`src/rtl/twos_comp_seq.sv`:
```
// twos_comp_seq: chunk-serial pass / one's complement / negate / absolute value with valid-ready handshake
module twos_comp_seq #(
  parameter int WIDTH = 32,
  parameter int CHUNK = 8
) (
  input  logic             clk,
  input  logic             rst,
  input  logic             in_valid,
  output logic             in_ready,
  input  logic [WIDTH-1:0] A,
  input  logic [1:0]       mode,
  output logic             out_valid,
  input  logic             out_ready,
  output logic [WIDTH-1:0] R,
  output logic             ovf,
  output logic             zero
);
  localparam int N  = WIDTH / CHUNK;
  localparam int CW = (N > 1) ? $clog2(N) : 1;
  typedef enum logic [1:0] {IDLE, BUSY, DONE} state_t;
  state_t           state_q, state_d;
  logic [WIDTH-1:0] a_q, a_d, r_q, r_d;
  logic [1:0]       mode_q, mode_d;
  logic [CW-1:0]    cnt_q, cnt_d;
  logic             inv_q, inv_d, carry_q, carry_d, ovf_q, ovf_d, zero_q, zero_d;
  logic [CHUNK-1:0] chunk;
  logic [CHUNK:0]   sum;
  logic             last, a_neg;
  assign in_ready  = (state_q == IDLE) && !rst;
  assign out_valid = (state_q == DONE);
  assign R         = r_q;
  assign ovf       = ovf_q;
  assign zero      = zero_q;
  assign a_neg     = A[WIDTH-1];
  always_comb begin
    state_d = state_q;
    a_d     = a_q;
    mode_d  = mode_q;
    cnt_d   = cnt_q;
    inv_d   = inv_q;
    carry_d = carry_q;
    r_d     = r_q;
    ovf_d   = ovf_q;
    zero_d  = zero_q;
    chunk   = a_q[int'(cnt_q)*CHUNK +: CHUNK];
    sum     = {1'b0, inv_q ? ~chunk : chunk} + (CHUNK+1)'(carry_q);
    last    = (cnt_q == CW'(N - 1));
    if (state_q == IDLE && in_valid) begin
      state_d = BUSY;
      a_d     = A;
      mode_d  = mode;
      cnt_d   = '0;
      inv_d   = (mode == 2'b01) || (mode == 2'b10) || (mode == 2'b11 && a_neg);
      carry_d = (mode == 2'b10) || (mode == 2'b11 && a_neg);
    end else if (state_q == BUSY) begin
      r_d[int'(cnt_q)*CHUNK +: CHUNK] = sum[CHUNK-1:0];
      carry_d = sum[CHUNK];
      cnt_d   = last ? cnt_q : cnt_q + CW'(1);
      state_d = last ? DONE : BUSY;
      // flags only matter once the last chunk lands, so settle them then
      zero_d  = last ? (r_d == '0) : zero_q;
      ovf_d   = last ? (mode_q[1] && a_q == {1'b1, {(WIDTH-1){1'b0}}}) : ovf_q;
    end else if (state_q == DONE && out_ready) begin
      state_d = IDLE;
    end
  end
  always_ff @(posedge clk or posedge rst) begin
    if (rst) begin
      state_q <= IDLE;
      a_q     <= '0;
      mode_q  <= '0;
      cnt_q   <= '0;
      inv_q   <= 1'b0;
      carry_q <= 1'b0;
      r_q     <= '0;
      ovf_q   <= 1'b0;
      zero_q  <= 1'b0;
    end else begin
      state_q <= state_d;
      a_q     <= a_d;
      mode_q  <= mode_d;
      cnt_q   <= cnt_d;
      inv_q   <= inv_d;
      carry_q <= carry_d;
      r_q     <= r_d;
      ovf_q   <= ovf_d;
      zero_q  <= zero_d;
    end
  end
endmodule

```
`config.mk`:
```
export PLATFORM = ihp-sg13g2
export DESIGN_NAME = twos_comp_seq
export DESIGN_NICKNAME = d
export VERILOG_FILES = /design/src/rtl/twos_comp_seq.sv
export SDC_FILE = /design/constraint.sdc
export NUM_CORES = 1
export LEC_CHECK = 0
export CAP_MARGIN = 10
export CORE_MARGIN = 20
export CORE_UTILIZATION = 35
export DETAILED_ROUTE_END_ITERATION = 16
export DONT_BUFFER_PORTS = 1
export GPL_ROUTABILITY_DRIVEN = 1
export PLACE_DENSITY = 0.48
export SLEW_MARGIN = 20
export SYNTH_ARGS = -nofsm -noshare
export SYNTH_HDL_FRONTEND = slang
export SYNTH_SLANG_ARGS = --single-unit
```
`constraint.sdc`:
```
create_clock -name clk -period 2.2 [get_ports clk]
set_input_delay 0.33 -clock clk [delete_from_list [all_inputs] [get_ports clk]]
set_output_delay 0.33 -clock clk [all_outputs]
set_load 0.01 [all_outputs]
```
Word level (Yosys, flattened, before mapping):

Index checks and enable logic that the tools add are counted.
Widths: inputs -> output; s select.

* multiplexer cells: 11
* reduce and logical (&&, ||, !) cells: 16
* add/subtract/negate cells: 3
* shift operators: 3
* equality and inequality tests: 8
* bitwise logic cells: 2

Operators by type and width (number)
* $neg 5->33: 1
* $shift 8x33->32 const A: 1
* $shiftx 8x33->32: 1
* $bwmux 32: 1
* $eq 32x32->1 const B: 1
* $logic_not 32->1: 1
* $shiftx 32x6->8: 1
* $mux 2: 7
* $add 8x1->9: 1
* $eq 2x2->1 const B: 4
* $mux 8: 1
* $not 8->8: 1
* $logic_and 1x1->1: 5
* $eq 2x1->1 const B: 2
* $reduce_and 2->1: 2
* $logic_or 1x1->1: 3
* $reduce_and 3->1: 1
* $reduce_bool 3->1: 1
* $add 2x1->2 const B: 1
* $logic_not 2->1: 1
* $mux 1: 2
* $ne 2x1->1 const B: 1
* $reduce_bool 2->1: 1
* $logic_not 1->1: 1
* $not 1->1: 1

* word-level logic and storage cells: 52
* register bits after elaboration: 74
* output and inout bits: 36

Depth between registers and ports, before layout:

Gate-level depths: netlist of the first run.

* depth in word-level cells: 7
* gate-level depth with buffers: 10
* gate-level depth less buffers: 8

Least setup slack after synthesis of the first run:

Ideal clock, no wire load.

* path kind: register -> register
* start point: reg cnt_q[0]
* end point: reg zero_q, in the netlist zero
* setup slack: 0.570 ns
* data arrival time: 1.501 ns
* period minus slack after synthesis: 1.630 ns
* buffers on the path: 2
* required time: 2.071 ns
* stages on the path, launching flop included: 11
* library setup time: 0.129 ns
* cells stage by stage: dfrbpq_1 -> buf_16 -> mux4_1 -> nor4_2 -> mux2_2 -> and3_1 -> buf_8 -> xor2_1 -> o21ai_1 -> nand4_1 -> o21ai_1

* longest elaborated chain between the ends: 7
* elaborated cells on any way between the ends: 11
* classes of those cells: add/sub: 2; eq/ne: 1; shift: 3; mux: 2; bitwise: 1; reduce/logical: 2

Ends and longest elaborated chain
* start, declared: line 24 `logic [CW-1:0] cnt_q, cnt_d;`
* start signal, assigned: line 82 `cnt_q <= cnt_d;`
* $shiftx 32x6->8: line 45 `chunk = a_q[int'(cnt_q)*CHUNK +: CHUNK];`
* $not 8->8: line 46 `sum = {1'b0, inv_q ? ~chunk : chunk} + (CHUNK+1)'(carry_q);`
* $mux 8: line 46
* $add 8x1->9: line 46
* $shiftx 8x33->32: line 56 `r_d[int'(cnt_q)*CHUNK +: CHUNK] = sum[CHUNK-1:0];`
* $bwmux 32: line 56
* $logic_not 32->1: line 61 `zero_d = last ? (r_d == '0) : zero_q;`
* end signal, assigned: line 87 `zero_q <= zero_d;`
* end, declared: line 25 `logic inv_q, inv_d, carry_q, carry_d, ovf_q, ovf_d, zero_q, zero_d;`

Parallel ways exist; a longest one is shown, timed or not.
A chain may end at the register's enable or synchronous reset.

Worst setup path after layout of the first run:

Same ends and word-level chain as after synthesis.

==> impl_results.html, run 1 <==
<table>
<tr><th>Metric</th><th>Value</th></tr>
<tr><th colspan="2">Run status</th></tr>
<tr><td>Outcome</td><td>complete, but fails checks</td></tr>
<tr><td>Failing checks</td><td>max-fanout violations</td></tr>
<tr><th colspan="2">Final layout</th></tr>
<tr><td>Filler Cells Inserted</td><td>1086</td></tr>
<tr><td>Share of post-route cells with drive strength above 1</td><td>under 10%</td></tr>
<tr><td>Area added between synthesis and finish</td><td>7.79%</td></tr>
<tr><td>Nets</td><td>369</td></tr>
<tr><td>Design area</td><td>7080 um^2</td></tr>
<tr><td>Diode count</td><td>0</td></tr>
<tr><th colspan="2">GRT</th></tr>
<tr><td>Largest net degree at the start of global routing</td><td>17</td></tr>
<tr><td>Global-route wire length before repair</td><td>19600 um</td></tr>
<tr><td>Initial antenna violation count</td><td>0</td></tr>
<tr><td>Total global routing overflow</td><td>0</td></tr>
<tr><td>Gr usage total</td><td>between 5 and 6%</td></tr>
<tr><td>Number of global-route vias before repair</td><td>2598</td></tr>
<tr><th colspan="2">Placed design</th></tr>
<tr><td>Routability congestion estimate from global placement</td><td>0.503</td></tr>
<tr><td># port buffers</td><td>0</td></tr>
<tr><td>Detailed placer's ending HPWL</td><td>10400 um</td></tr>
<tr><td>DP Area</td><td>6650 um^2</td></tr>
<tr><th colspan="2">CTS</th></tr>
<tr><td>Clock tree from TritonCTS</td><td>done</td></tr>
<tr><td>Sink Count</td><td>between 70 and 80</td></tr>
<tr><td>Post-CTS Setup Repair Bufs</td><td>0</td></tr>
<tr><td>Root buffer cell</td><td>sg13g2_buf_4</td></tr>
<tr><td>Buffer levels on the longest clock path</td><td>2</td></tr>
<tr><td>Clk Latency, worst-skew pair</td><td>approximately 0.33 ns</td></tr>
<tr><td>Count of instances resized after the clock tree is built</td><td>0</td></tr>
<tr><td>Number of hold buffers added after CTS</td><td>0</td></tr>
<tr><td>Clock buffers created by TritonCTS</td><td>17</td></tr>
<tr><td>CTS clock-pin slew for the worst setup and hold paths</td><td>0.03 ns</td></tr>
<tr><td>CTS H-Tree Depth</td><td>4</td></tr>
<tr><th colspan="2">Yosys</th></tr>
<tr><td>Synth Instances</td><td>293</td></tr>
<tr><td>Compound-Gate Fraction of Synth Area</td><td>4.78%</td></tr>
<tr><td>Part of the Yosys area used for sequential elements</td><td>54.5%</td></tr>
<tr><td>Share of the synthesized netlist area taken by xor and xnor gates</td><td>2.43%</td></tr>
<tr><td>Syn avg cell area</td><td>22.4 um^2</td></tr>
<tr><td>Area fraction in and, or, nand and nor cells after synthesis</td><td>11.2%</td></tr>
<tr><td>Commonest register cell after synthesis</td><td>sg13g2_dfrbpq_1</td></tr>
<tr><td>Fraction of synthesized area in multiplexers</td><td>24.0%</td></tr>
<tr><td>Number of synthesized register bits</td><td>73</td></tr>
<tr><td>Post-Syn Nets</td><td>331</td></tr>
<tr><td>Main combinational cell family by area after synthesis</td><td>multiplexers</td></tr>
<tr><td>Distinct cell type count after synthesis</td><td>30</td></tr>
<tr><td>Yosys warning total</td><td>1</td></tr>
<tr><td>Cell area after synthesis</td><td>6570 um^2</td></tr>
<tr><th colspan="2">Timing</th></tr>
<tr><td>Max Clock Freq</td><td>around 530 MHz</td></tr>
<tr><td>Max Transition Viols Final</td><td>0</td></tr>
<tr><td>Actual slew at the worst max-slew pin</td><td>0.466 ns</td></tr>
<tr><td>Setup_tns</td><td>0 ns</td></tr>
<tr><td>Number of max-fanout violations in the final report</td><td>1</td></tr>
<tr><td>Number of failing setup endpoints in the final timing report</td><td>0</td></tr>
<tr><td>Worst relative slew slack</td><td>81.4%</td></tr>
<tr><td>Unrepaired setup endpoints after global routing</td><td>no</td></tr>
<tr><td>Worst clock skew</td><td>around 0.0073 ns</td></tr>
<tr><td>Fin. Hold Viols</td><td>0</td></tr>
<tr><td>Final critical path time including I/O delays and setup</td><td>1.90 ns</td></tr>
<tr><td>Fin crit share</td><td>a little under nine tenths</td></tr>
<tr><th colspan="2">Critical path</th></tr>
<tr><td>Worst reg2reg setup slack</td><td>0.30 ns</td></tr>
<tr><td>Required time reported for the critical path endpoint</td><td>2.40 ns</td></tr>
<tr><td>Data arrival at the endpoint of the critical path</td><td>2.10 ns</td></tr>
<tr><td>CP startpoint kind</td><td>flip-flop</td></tr>
<tr><td>Setup CP Type</td><td>reg2reg</td></tr>
<tr><td>Biggest fanout along the worst timing path</td><td>8</td></tr>
<tr><td>Worst setup EP type</td><td>flip-flop</td></tr>
<tr><th colspan="2">Die</th></tr>
<tr><td>Area of the die</td><td>roughly 31000 um^2</td></tr>
<tr><td>Starting density of the core</td><td>between 30% and 40%</td></tr>
<tr><td>Die Span Y</td><td>between 150 and 200 um</td></tr>
<tr><td>Row count</td><td>35</td></tr>
<tr><td>Well Taps</td><td>0</td></tr>
<tr><td>X dimension of the die</td><td>177 um</td></tr>
<tr><td>Io pins</td><td>between 70 and 80</td></tr>
<tr><td>Core Region</td><td>18100 um^2</td></tr>
<tr><th colspan="2">Route</th></tr>
<tr><td>Per-cell via count in the routed design</td><td>7.01</td></tr>
<tr><td>Count of vias placed by the detailed router</td><td>2357</td></tr>
<tr><td>Sum of routed wire length over all layers</td><td>13200 um</td></tr>
<tr><td>Routed WL per cell</td><td>a little under 40 um</td></tr>
<tr><td>Iter 0 DRT Violations</td><td>85</td></tr>
<tr><td>Detailed-router iteration count before antenna repair</td><td>4</td></tr>
<tr><td>DRT antenna net count</td><td>0</td></tr>
<tr><td>DRC violation count after routing</td><td>0</td></tr>
<tr><th colspan="2">Power and ir drop</th></tr>
<tr><td>Relative contribution of the clock network to total power</td><td>between 30% and 40%</td></tr>
<tr><td>Sw frac</td><td>~14%</td></tr>
<tr><td>Power per unit of standard cell area</td><td>385 nW/um^2</td></tr>
<tr><td>Net switching power figure</td><td>381 uW</td></tr>
<tr><td>Comb pwr share</td><td>0.9%</td></tr>
<tr><td>VDD IR max</td><td>0.00350 V</td></tr>
<tr><td>Reported leakage power</td><td>0.729 uW</td></tr>
<tr><td>Sequential cell fraction of total power</td><td>65.3%</td></tr>
<tr><td>Cell-internal power</td><td>2340 uW</td></tr>
<tr><th colspan="2">Min path</th></tr>
<tr><td>Worst min path class</td><td>in2reg</td></tr>
<tr><th colspan="2">Run</th></tr>
<tr><td>Max-cap violation count</td><td>0</td></tr>
</table>
==> power by group through the flow <==
stage	Sequential [uW]	Combinational, uW	Clock (uW)
floorplan	1800	13.9	0
global placement	1800	24.4	0
detailed placement	1800	24.7	0
CTS	1780	24.8	941
global route	1780	26.9	994
finish	1780	23.9	920
==> metrics by stage <==
step                      utilization [%]  setup slack [ns]  hold WS, ns  power [uW]  std cells
after floorplan                         -             0.391        0.279        1820        293
after global placement               36.7             0.415        0.309        1820        311
after detailed placement             36.7             0.329        0.309        1820        312
after CTS                            39.1             0.314       0.0900        2750        336
after global routing                 39.1             0.177       0.0821        2800        336
final                                39.1             0.302        0.104        2720        336
==> cell families (layout without fill, tap and decap cells) <==
group,after synthesis,count (layout)
flops,73,73
buf+inv,22,65
compound gates,33,33
simple gates,76,76
mux,78,78
xor+xnor,11,11
==> placed cells by master, fill, tap and decap left out, drive strengths merged, types with 4 or more instances in the layout <==
cell type  instances
a21oi             10
buf               50
dfrbpq            73
inv               15
mux2              70
mux4               8
nand2              9
nand2b             5
nand3              4
nand4              8
nor2              14
nor3               7
nor4              11
o21ai             18
or2                7
or3                5
xnor2              4
xor2               7
==> routing by layer <==
metal	routed length, um	global-route usage, %
Metal2	6800	14.1
Metal3	6290	9.88
Metal4	110	0
Metal5	5	0
==> worst max-delay path: stages, from the launching register on <==
cell,delay [ns]
sg13g2_dfrbpq_1,0.34
sg13g2_mux4_1,0.39
sg13g2_nor4_2,0.16
sg13g2_mux2_2,0.15
sg13g2_and3_1,0.23
sg13g2_xor2_1,0.12
sg13g2_o21ai_1,0.12
sg13g2_nand4_1,0.15
sg13g2_o21ai_1,0.10
==> synthesized netlist by cell type, types with 3 or more instances <==
cell / instances / area (um^2)
sg13g2_dfrbpq_1: 73 / 3580
sg13g2_mux2_1: 69 / 1250
sg13g2_o21ai_1: 18 / 163
sg13g2_nor2_1: 14 / 102
sg13g2_buf_1: 11 / 79.8
sg13g2_a21oi_1: 10 / 90.7
sg13g2_nor4_1: 10 / 109
sg13g2_nand2_1: 9 / 65.3
sg13g2_inv_1: 8 / 43.5
sg13g2_mux4_1: 8 / 305
sg13g2_nand4_1: 8 / 87.1
sg13g2_nor3_1: 7 / 63.5
sg13g2_or2_1: 7 / 63.5
sg13g2_xor2_1: 7 / 102
sg13g2_nand2b_1: 5 / 45.4
sg13g2_or3_1: 5 / 63.5
sg13g2_nand3_1: 4 / 36.3
sg13g2_xnor2_1: 4 / 58.1
sg13g2_a21o_1: 3 / 38.1
==> flip-flops by register name, summed over array words and instances, names as in the netlist <==
name	flops
cnt_q	2
inv_q	1
zero	1
state_q	2
mode_q	1
a_q	32
R	32
carry_q	1
ovf	1
==> worst paths after layout <==
| path | cells after the start | endpoint | startpoint |
|---|---|---|---|
| max | 8 | zero | cnt_q[0] |
| min reg2reg | 2 | mode_q[1] | mode_q[1] |
| min in group asynchronous | 1 | R[5] | rst |
| max reg2reg | 8 | zero | cnt_q[0] |
| max in group asynchronous | 4 | a_q[1] | rst |
| min | 2 | a_q[31] | A[31] |
==> final cells by class <==
class                   instances  area (um^2)  share of cell area (%)
flip-flops and latches         73         3580                    50.5
multi-input cells             198         2780                    39.3
clock buffers                  17          392                    5.54
repair buffers                 33          245                    3.46
inverters                       8         43.5                   0.615
clock inverters                 7         38.1                   0.538
Note: power is estimated with default switching activity, not from simulation.
==> inputs of run 2 (changes only) <==
--- a/config.mk
+++ b/config.mk
@@ -5,6 +5,7 @@
 export SDC_FILE = /design/constraint.sdc
 export NUM_CORES = 1
 export LEC_CHECK = 0
+export ABC_AREA = 1
 export CAP_MARGIN = 10
 export CORE_MARGIN = 20
 export CORE_UTILIZATION = 35
==> impl_results.html, run 2 <==
<table>
<tr><th>Metric</th><th>Value</th></tr>
<tr><th colspan="2">Run status</th></tr>
<tr><td>Outcome</td><td>complete, but fails checks</td></tr>
<tr><td>Failing checks</td><td>max-fanout violations</td></tr>
<tr><th colspan="2">Final layout</th></tr>
<tr><td>Final core area utilization</td><td>41.1% (+2.0 points)</td></tr>
<tr><td>Diode count</td><td>0 (unchanged)</td></tr>
<tr><td>Area added between synthesis and finish</td><td>13.1%</td></tr>
<tr><td>Share of post-route cells with drive strength above 1</td><td>9.54% (+2.7 points)</td></tr>
<tr><td>Filler Cells Inserted</td><td>1194 (+9.9%)</td></tr>
<tr><td>Sequential standard cell area</td><td>3580 um^2 (unchanged)</td></tr>
<tr><td>Top library cells by usage in the layout, fill and taps aside</td><td>96 x sg13g2_nand2_1, 73 x sg13g2_dfrbpq_1, 45 x sg13g2_nor2_1, 38 x sg13g2_buf_1, 32 x sg13g2_o21ai_1</td></tr>
<tr><td>Multi-input logic area</td><td>2960 um^2 (+6.3%)</td></tr>
<tr><td>Nets</td><td>515 (+40%)</td></tr>
<tr><td>Commonest non-fill, non-tap cell in the layout</td><td>sg13g2_nand2_1</td></tr>
<tr><th colspan="2">Critical path</th></tr>
<tr><td>Reg2Reg Launch Point</td><td>cnt_q[1]</td></tr>
<tr><td>FF-to-FF path depth</td><td>19 (+11)</td></tr>
<tr><td>Required time reported for the critical path endpoint</td><td>2.38 ns (-0.02 ns)</td></tr>
<tr><td>Capturing point of the worst reg2reg path</td><td>zero</td></tr>
<tr><td>CP startpoint kind</td><td>flip-flop</td></tr>
<tr><td>Setup CP Type</td><td>reg2reg</td></tr>
<tr><td>Biggest fanout along the worst timing path</td><td>8 (unchanged)</td></tr>
<tr><td>Worst reg2reg setup slack</td><td>0.23 ns (-0.07 ns)</td></tr>
<tr><td>Data arrival at the endpoint of the critical path</td><td>2.15 ns (+0.05 ns)</td></tr>
<tr><td>Worst setup EP type</td><td>flip-flop</td></tr>
<tr><th colspan="2">Placed design</th></tr>
<tr><td># port buffers</td><td>0 (unchanged)</td></tr>
<tr><td>Routability congestion estimate from global placement</td><td>0.530 (+5.5%)</td></tr>
<tr><td>Detailed placer's ending HPWL</td><td>12000 um (+15%)</td></tr>
<tr><th colspan="2">Route</th></tr>
<tr><td>DRT antenna net count</td><td>0 (unchanged)</td></tr>
<tr><td>Detailed-router iteration count before antenna repair</td><td>4 (unchanged)</td></tr>
<tr><td>Routed WL per cell</td><td>31.0 um (-21%)</td></tr>
<tr><td>Per-cell via count in the routed design</td><td>6.24 (-11%)</td></tr>
<tr><td>DRC violation count after routing</td><td>0 (unchanged)</td></tr>
<tr><td>Iter 0 DRT Violations</td><td>124 (+46%)</td></tr>
<tr><td>Count of vias placed by the detailed router</td><td>3007 (+28%)</td></tr>
<tr><td>Sum of routed wire length over all layers</td><td>14900 um (+13%)</td></tr>
<tr><th colspan="2">Yosys</th></tr>
<tr><td>Distinct cell type count after synthesis</td><td>28 (-6.7%)</td></tr>
<tr><td>Yosys warning total</td><td>1 (unchanged)</td></tr>
<tr><td>Syn avg cell area</td><td>16.1 um^2 (-28%)</td></tr>
<tr><td>Most frequently used cell type in the post-synthesis netlist</td><td>sg13g2_nand2_1</td></tr>
<tr><td>Share of the synthesized area in the top cell type</td><td>51.6% (-2.9 points)</td></tr>
<tr><td>Number of synthesized register bits</td><td>73 (unchanged)</td></tr>
<tr><td>Most common library cells after synthesis</td><td>96 x sg13g2_nand2_1, 73 x sg13g2_dfrbpq_1, 45 x sg13g2_nor2_1</td></tr>
<tr><td>Cell area after synthesis</td><td>6940 um^2 (+5.6%)</td></tr>
<tr><td>Part of the Yosys area used for sequential elements</td><td>51.6% (-2.9 points)</td></tr>
<tr><td>Cell accounting for the most synthesized area</td><td>sg13g2_dfrbpq_1</td></tr>
<tr><td>Area contributors post-synth</td><td>sg13g2_dfrbpq_1 52%, sg13g2_nand2_1 10%, sg13g2_mux2_1 7.6%</td></tr>
<tr><td>Post-Syn Nets</td><td>468 (+41%)</td></tr>
<tr><td>Synth Instances</td><td>430 (+47%)</td></tr>
<tr><td>Commonest register cell after synthesis</td><td>sg13g2_dfrbpq_1</td></tr>
<tr><th colspan="2">Power and ir drop</th></tr>
<tr><td>Power per unit of standard cell area</td><td>423 nW/um^2 (+9.9%)</td></tr>
<tr><td>Reported leakage power</td><td>0.741 uW (+1.6%)</td></tr>
<tr><td>VDD IR max</td><td>0.00357 V (+2.0%)</td></tr>
<tr><th colspan="2">Timing</th></tr>
<tr><td>Actual slew at the worst max-slew pin</td><td>0.263 ns (-0.204 ns)</td></tr>
<tr><td>Fin. Hold Viols</td><td>0 (unchanged)</td></tr>
<tr><td>Worst clock skew</td><td>0.00809 ns (+0.000828 ns)</td></tr>
<tr><td>Number of failing setup endpoints in the final timing report</td><td>0 (unchanged)</td></tr>
<tr><td>Max Clock Freq</td><td>507 MHz (-3.8%)</td></tr>
<tr><td>Unrepaired setup endpoints after global routing</td><td>no</td></tr>
<tr><td>Worst relative slew slack</td><td>89.5% (+8.1 points)</td></tr>
<tr><td>Number of max-fanout violations in the final report</td><td>1 (unchanged)</td></tr>
<tr><td>Setup_tns</td><td>0 ns (unchanged)</td></tr>
<tr><td>Fin crit share</td><td>89.7% (+3.4 points)</td></tr>
<tr><td>Max Transition Viols Final</td><td>0 (unchanged)</td></tr>
<tr><td>Final critical path time including I/O delays and setup</td><td>1.97 ns (+0.0750 ns)</td></tr>
<tr><th colspan="2">GRT</th></tr>
<tr><td>Total global routing overflow</td><td>0 (unchanged)</td></tr>
<tr><td>Largest net degree at the start of global routing</td><td>17 (unchanged)</td></tr>
<tr><td>Global-route wire length before repair</td><td>22600 um (+15%)</td></tr>
<tr><td>Number of global-route vias before repair</td><td>3160 (+22%)</td></tr>
<tr><td>Initial antenna violation count</td><td>0 (unchanged)</td></tr>
<tr><td>Gr usage total</td><td>6.32% (+0.45 points)</td></tr>
<tr><th colspan="2">Min path</th></tr>
<tr><td>Worst min path class</td><td>in2reg</td></tr>
<tr><td>Hold Path Sink</td><td>a_q[1]</td></tr>
<tr><td>Hold path cells</td><td>2 (unchanged)</td></tr>
<tr><td>Worst Hold Launch</td><td>A[1]</td></tr>
<tr><th colspan="2">Die</th></tr>
<tr><td>X dimension of the die</td><td>181 um (+2.2%)</td></tr>
<tr><td>Row count</td><td>36 (+2.9%)</td></tr>
<tr><td>Core Region</td><td>19100 um^2 (+5.4%)</td></tr>
<tr><td>Io pins</td><td>74 (unchanged)</td></tr>
<tr><td>Starting density of the core</td><td>36.4% (+0.087 points)</td></tr>
<tr><td>Well Taps</td><td>0 (unchanged)</td></tr>
<tr><td>Area of the die</td><td>32700 um^2 (+4.3%)</td></tr>
<tr><td>Die Span Y</td><td>181 um (+2.2%)</td></tr>
<tr><th colspan="2">CTS</th></tr>
<tr><td>Count of instances resized after the clock tree is built</td><td>0 (unchanged)</td></tr>
<tr><td>CTS H-Tree Depth</td><td>4 (unchanged)</td></tr>
<tr><td>Post-CTS Setup Repair Bufs</td><td>0 (unchanged)</td></tr>
<tr><td>Clock tree from TritonCTS</td><td>done</td></tr>
<tr><td>Clock buffers created by TritonCTS</td><td>17 (unchanged)</td></tr>
<tr><td>CTS clock-pin slew for the worst setup and hold paths</td><td>0.03 ns (about the same)</td></tr>
<tr><td>Sink Count</td><td>73 (unchanged)</td></tr>
<tr><td>Clk Latency, worst-skew pair</td><td>0.30 ns (-0.03 ns)</td></tr>
<tr><td>Root buffer cell</td><td>sg13g2_buf_8</td></tr>
<tr><td>Buffer levels on the longest clock path</td><td>2 (unchanged)</td></tr>
<tr><td>Number of hold buffers added after CTS</td><td>0 (unchanged)</td></tr>
<tr><th colspan="2">Run</th></tr>
<tr><td>Max-cap violation count</td><td>0 (unchanged)</td></tr>
</table>
-- run 2: area by class of cell --
class                   count  share of cell area [%]
clock buffers              17                    9.55
clock inverters             7                   0.486
inverters                  31                    2.50
multi-input cells         312                    37.7
flip-flops and latches     73                    45.6
repair buffers             42                    4.16
-- run 2: worst max path at each step --
stage                         from    to  depth (start not counted)
final                     cnt_q[1]  zero                         19
after global routing      cnt_q[1]  zero                         20
after CTS                 cnt_q[1]  zero                         18
after detailed placement  cnt_q[1]  zero                         18
after global placement    cnt_q[1]  zero                         18
after floorplan                rst  R[0]                          1
-- run 2: report_power, final --
group,switching (uW),internal [uW]
Sequential,0,1750
Combinational,17.9,3.74
Clock,449,1100
-- run 2: kinds of logic (layout without fill, tap and decap cells) --
kind of cell / Yosys count / after routing / synth area share, %
mux: 30 / 30 / 7.87
xor+xnor: 5 / 5 / 1.05
compound gates: 65 / 65 / 8.89
buf+inv: 45 / 97 / 5.78
simple gates: 212 / 212 / 24.9
flops: 73 / 73 / 51.6
-- run 2: per-layer routing --
layer / routed length [um] / global-route usage [%]
Metal3: 7100 / 10.6
Metal2: 7660 / 15.2
Metal5: 0 / 0
Metal4: 183 / 0
-- run 2: critical path, stage by stage, from the launching register on --
cell	delay, ns
sg13g2_dfrbpq_1	0.32
sg13g2_nor2_2	0.08
sg13g2_buf_8	0.09
sg13g2_inv_4	0.05
sg13g2_nor2_1	0.04
sg13g2_nor2_1	0.06
sg13g2_nand2_1	0.08
sg13g2_xnor2_1	0.15
sg13g2_nand2b_1	0.18
sg13g2_nand2_1	0.11
sg13g2_nand2_1	0.11
sg13g2_o21ai_1	0.06
sg13g2_nand2_1	0.08
sg13g2_nor2_1	0.07
sg13g2_nand2_1	0.06
sg13g2_nor2_1	0.06
sg13g2_nand2_1	0.06
sg13g2_nor2_1	0.06
sg13g2_nand3_1	0.08
sg13g2_nand2_1	0.04
-- run 2: per-stage QoR --
step | hold slack, ns | cells | total power (uW) | setup slack, ns | area, um^2
floorplan | 0.270 | 430 | 1780 | 0.391 | 6940
finish | 0.134 | 482 | 3320 | 0.227 | 7850
global placement | 0.288 | 451 | 1790 | 0.255 | 6990
global route | 0.122 | 482 | 3410 | 0.0306 | 7850
detailed placement | 0.287 | 451 | 1790 | 0.212 | 6990
CTS | 0.117 | 475 | 3350 | 0.207 | 7780
==> inputs of run 3 (changes only) <==
--- a/config.mk
+++ b/config.mk
@@ -8,11 +8,11 @@
 export ABC_AREA = 1
 export CAP_MARGIN = 10
 export CORE_MARGIN = 20
-export CORE_UTILIZATION = 35
+export CORE_UTILIZATION = 36
 export DETAILED_ROUTE_END_ITERATION = 16
 export DONT_BUFFER_PORTS = 1
 export GPL_ROUTABILITY_DRIVEN = 1
-export PLACE_DENSITY = 0.48
+export PLACE_DENSITY = 0.49
 export SLEW_MARGIN = 20
 export SYNTH_ARGS = -nofsm -noshare
 export SYNTH_HDL_FRONTEND = slang
==> impl_results.html, run 3 (synthesis gave the netlist of run 2 again) <==
<table>
<tr><th>Metric</th><th>Value</th></tr>
<tr><th colspan="2">CTS</th></tr>
<tr><td>Clock buffers created by TritonCTS</td><td>17 (unchanged)</td></tr>
<tr><td>Root buffer cell</td><td>sg13g2_buf_4</td></tr>
<tr><td>Count of instances resized after the clock tree is built</td><td>0 (unchanged)</td></tr>
<tr><td>Buffer levels on the longest clock path</td><td>2 (unchanged)</td></tr>
<tr><td>CTS H-Tree Depth</td><td>4 (unchanged)</td></tr>
<tr><td>Clock tree from TritonCTS</td><td>done</td></tr>
<tr><td>CTS clock-pin slew for the worst setup and hold paths</td><td>0.03 ns (about the same)</td></tr>
<tr><td>Clk Latency, worst-skew pair</td><td>0.34 ns (+0.04 ns)</td></tr>
<tr><td>Sink Count</td><td>73 (unchanged)</td></tr>
<tr><td>Number of hold buffers added after CTS</td><td>0 (unchanged)</td></tr>
<tr><th colspan="2">Route</th></tr>
<tr><td>Per-cell via count in the routed design</td><td>6.33 (+1.5%)</td></tr>
<tr><td>Metal3 wire len</td><td>6980 um (-1.6%)</td></tr>
<tr><td>Detailed-router iteration count before antenna repair</td><td>4 (unchanged)</td></tr>
<tr><td>DRT antenna net count</td><td>0 (unchanged)</td></tr>
<tr><td>DRC violation count after routing</td><td>0 (unchanged)</td></tr>
<tr><td>Routed WL per cell</td><td>31.2 um (+0.66%)</td></tr>
<tr><td>Sum of routed wire length over all layers</td><td>15000 um (+0.66%)</td></tr>
<tr><td>Total length of routed Metal4 wires</td><td>259 um (+42%)</td></tr>
<tr><td>Iter 0 DRT Violations</td><td>101 (-19%)</td></tr>
<tr><td>Count of vias placed by the detailed router</td><td>3053 (+1.5%)</td></tr>
<tr><td>WL Metal2</td><td>7790 um (+1.8%)</td></tr>
<tr><th colspan="2">Timing</th></tr>
<tr><td>Setup_tns</td><td>0 ns (unchanged)</td></tr>
<tr><td>Unrepaired setup endpoints after global routing</td><td>no</td></tr>
<tr><td>Fin. Hold Viols</td><td>0 (unchanged)</td></tr>
<tr><td>Actual slew at the worst max-slew pin</td><td>0.284 ns (+0.0217 ns)</td></tr>
<tr><td>Number of max-fanout violations in the final report</td><td>1 (unchanged)</td></tr>
<tr><td>Max Transition Viols Final</td><td>0 (unchanged)</td></tr>
<tr><td>Final critical path time including I/O delays and setup</td><td>1.96 ns (-0.00950 ns)</td></tr>
<tr><td>Max Clock Freq</td><td>509 MHz (+0.48%)</td></tr>
<tr><td>Number of failing setup endpoints in the final timing report</td><td>0 (unchanged)</td></tr>
<tr><td>Fin crit share</td><td>89.2% (-0.43 points)</td></tr>
<tr><td>Worst relative slew slack</td><td>88.7% (-0.86 points)</td></tr>
<tr><td>Worst clock skew</td><td>0.00964 ns (+0.00154 ns)</td></tr>
<tr><th colspan="2">Power and ir drop</th></tr>
<tr><td>VDD IR max</td><td>0.00730 V (+100%)</td></tr>
<tr><td>Power per unit of standard cell area</td><td>362 nW/um^2 (-14%)</td></tr>
<tr><td>Reported leakage power</td><td>0.738 uW (-0.48%)</td></tr>
<tr><td>Total power</td><td>2710 uW (-18%)</td></tr>
<tr><th colspan="2">Critical path</th></tr>
<tr><td>Series of cell instances along the critical path</td><td>nor2_2, inv_4, nor2_1, nor2_1, nand2_1, xnor2_1, nor2_2, nand4_1, buf_2, nor2_2, nand3_1, nand2_2, a21oi_1, nor2_1, nand3_1, nand2_1</td></tr>
<tr><td>Launching element of the worst setup path</td><td>cnt_q[1]</td></tr>
<tr><td>Worst setup EP type</td><td>flip-flop</td></tr>
<tr><td>Biggest fanout along the worst timing path</td><td>8 (unchanged)</td></tr>
<tr><td>Capturing point of the worst reg2reg path</td><td>zero</td></tr>
<tr><td>Delay of the slowest critical-path stage</td><td>0.30 ns (-0.02 ns)</td></tr>
<tr><td>Cell class contributing the biggest share of worst-path delay</td><td>simple AND/OR/NAND/NOR gates</td></tr>
<tr><td>Data arrival at the endpoint of the critical path</td><td>2.18 ns (+0.03 ns)</td></tr>
<tr><td>Setup CP Type</td><td>reg2reg</td></tr>
<tr><td>Critical path's slowest cell</td><td>sg13g2_dfrbpq_1</td></tr>
<tr><td>Worst reg2reg setup slack</td><td>0.24 ns (about the same)</td></tr>
<tr><td>Required time reported for the critical path endpoint</td><td>2.41 ns (+0.03 ns)</td></tr>
<tr><td>CP startpoint kind</td><td>flip-flop</td></tr>
<tr><td>Reg2Reg Launch Point</td><td>cnt_q[1]</td></tr>
<tr><td>Buffering stage count on the worst path with inverters included</td><td>2 (unchanged)</td></tr>
<tr><td>FF-to-FF path depth</td><td>16 (-3)</td></tr>
<tr><th colspan="2">Min path</th></tr>
<tr><td>Worst Hold Launch</td><td>A[6]</td></tr>
<tr><td>Worst min path class</td><td>in2reg</td></tr>
<tr><td>Hold Path Sink</td><td>a_q[6]</td></tr>
<tr><td>Hold path cells</td><td>2 (unchanged)</td></tr>
<tr><th colspan="2">Placed design</th></tr>
<tr><td>Routability congestion estimate from global placement</td><td>0.511 (-3.6%)</td></tr>
<tr><td>DP Area</td><td>7000 um^2 (+0.16%)</td></tr>
<tr><td># port buffers</td><td>0 (unchanged)</td></tr>
<tr><td>Cell total after placement</td><td>453 (+0.44%)</td></tr>
<tr><td>Detailed placer's ending HPWL</td><td>12000 um (about the same)</td></tr>
<tr><th colspan="2">Die</th></tr>
<tr><td>X dimension of the die</td><td>179 um (-1.1%)</td></tr>
<tr><td>Die Span Y</td><td>179 um (-1.1%)</td></tr>
<tr><td>Starting density of the core</td><td>36.9% (+0.51 points)</td></tr>
<tr><td>Row count</td><td>36 (unchanged)</td></tr>
<tr><td>Io pins</td><td>74 (unchanged)</td></tr>
<tr><td>Well Taps</td><td>0 (unchanged)</td></tr>
<tr><td>Core Region</td><td>18800 um^2 (-1.4%)</td></tr>
<tr><td>Area of the die</td><td>32000 um^2 (-2.2%)</td></tr>
<tr><th colspan="2">GRT</th></tr>
<tr><td>Number of global-route vias before repair</td><td>3140 (-0.63%)</td></tr>
<tr><td>Global-route wire length before repair</td><td>22700 um (+0.45%)</td></tr>
<tr><td>Initial antenna violation count</td><td>0 (unchanged)</td></tr>
<tr><td>Total global routing overflow</td><td>0 (unchanged)</td></tr>
<tr><td>Gr usage total</td><td>6.60% (+0.28 points)</td></tr>
<tr><td>Largest net degree at the start of global routing</td><td>17 (unchanged)</td></tr>
<tr><th colspan="2">Final layout</th></tr>
<tr><td>Final Non-Filler Cells</td><td>482 (unchanged)</td></tr>
<tr><td>Area added between synthesis and finish</td><td>7.69%</td></tr>
<tr><td>Commonest non-fill, non-tap cell in the layout</td><td>sg13g2_nand2_1</td></tr>
<tr><td>Filler Cells Inserted</td><td>1195 (+0.084%)</td></tr>
<tr><td>Final core area utilization</td><td>39.7% (-1.4 points)</td></tr>
<tr><td>Diode count</td><td>0 (unchanged)</td></tr>
<tr><td>Top library cells by usage in the layout, fill and taps aside</td><td>96 x sg13g2_nand2_1, 73 x sg13g2_dfrbpq_1, 45 x sg13g2_nor2_1, 40 x sg13g2_buf_1, 32 x sg13g2_o21ai_1</td></tr>
<tr><td>Design area</td><td>7470 um^2 (-4.8%)</td></tr>
<tr><td>Nets</td><td>515 (unchanged)</td></tr>
<tr><td>Share of post-route cells with drive strength above 1</td><td>9.13% (-0.41 points)</td></tr>
<tr><th colspan="2">Run</th></tr>
<tr><td>Max-cap violation count</td><td>0 (unchanged)</td></tr>
<tr><th colspan="2">Run status</th></tr>
<tr><td>Outcome</td><td>complete, but fails checks</td></tr>
<tr><td>Failing checks</td><td>max-fanout violations</td></tr>
</table>
[run 3: per-stage QoR]
stage,setup slack [ns],hold WS (ns)
final,0.237,0.0931
after global routing,0.00278,0.0593
after CTS,0.114,0.0761
after detailed placement,0.124,0.300
after global placement,0.168,0.299
after floorplan,0.391,0.270
[run 3: worst reg2reg max path, delay by kind of cell, from the launching register on]
kind / cells / stage delay (ns)
compound gates: 1 / 0.10
simple gates: 12 / 1.11
flops: 1 / 0.30
xor+xnor: 1 / 0.14
buf+inv: 2 / 0.19
[run 3: repair_timing]
action                                 4_1_cts  5_1_grt
setup endpoints to repair                    0        3
setup buffers                                0        5
endpoints found under the hold margin        0        0
[run 3: worst max path at each step]
stage / slack (ns) / to / cells after the start
floorplan: 0.39 / R[0] / 1
global placement: 0.17 / zero / 16
detailed placement: 0.12 / zero / 14
CTS: 0.11 / zero / 14
global route: 0.003 / zero / 17
finish: 0.24 / zero / 16
[run 3: final cells by class]
class                      count  area, um^2  area share [%]
sequential                    73        3580            47.9
multi-input combinational    312        2960            39.6
clock buffer                  17         392            5.25
timing repair buffer          42         308            4.13
inverter                      31         196            2.62
clock inverter                 7        38.1           0.510
[run 3: metal layers]
| layer | vias to the layer above | share of wire [%] | GRT usage [%] |
|---|---|---|---|
| Metal1 | 1595 | - | - |
| Metal3 | 43 | 46 | 10.9 |
| Metal5 | - | 0 | 0 |
| Metal2 | 1415 | 52 | 16.1 |
| Metal4 | 0 | 1.7 | 0 |
[run 3: report_power, final]
part / internal [uW] / switching [uW] / total (uW)
logic: 4.57 / 18.3 / 22.9
registers: 1750 / 0 / 1750
clock network: 557 / 377 / 935
total: 2310 / 396 / 2710
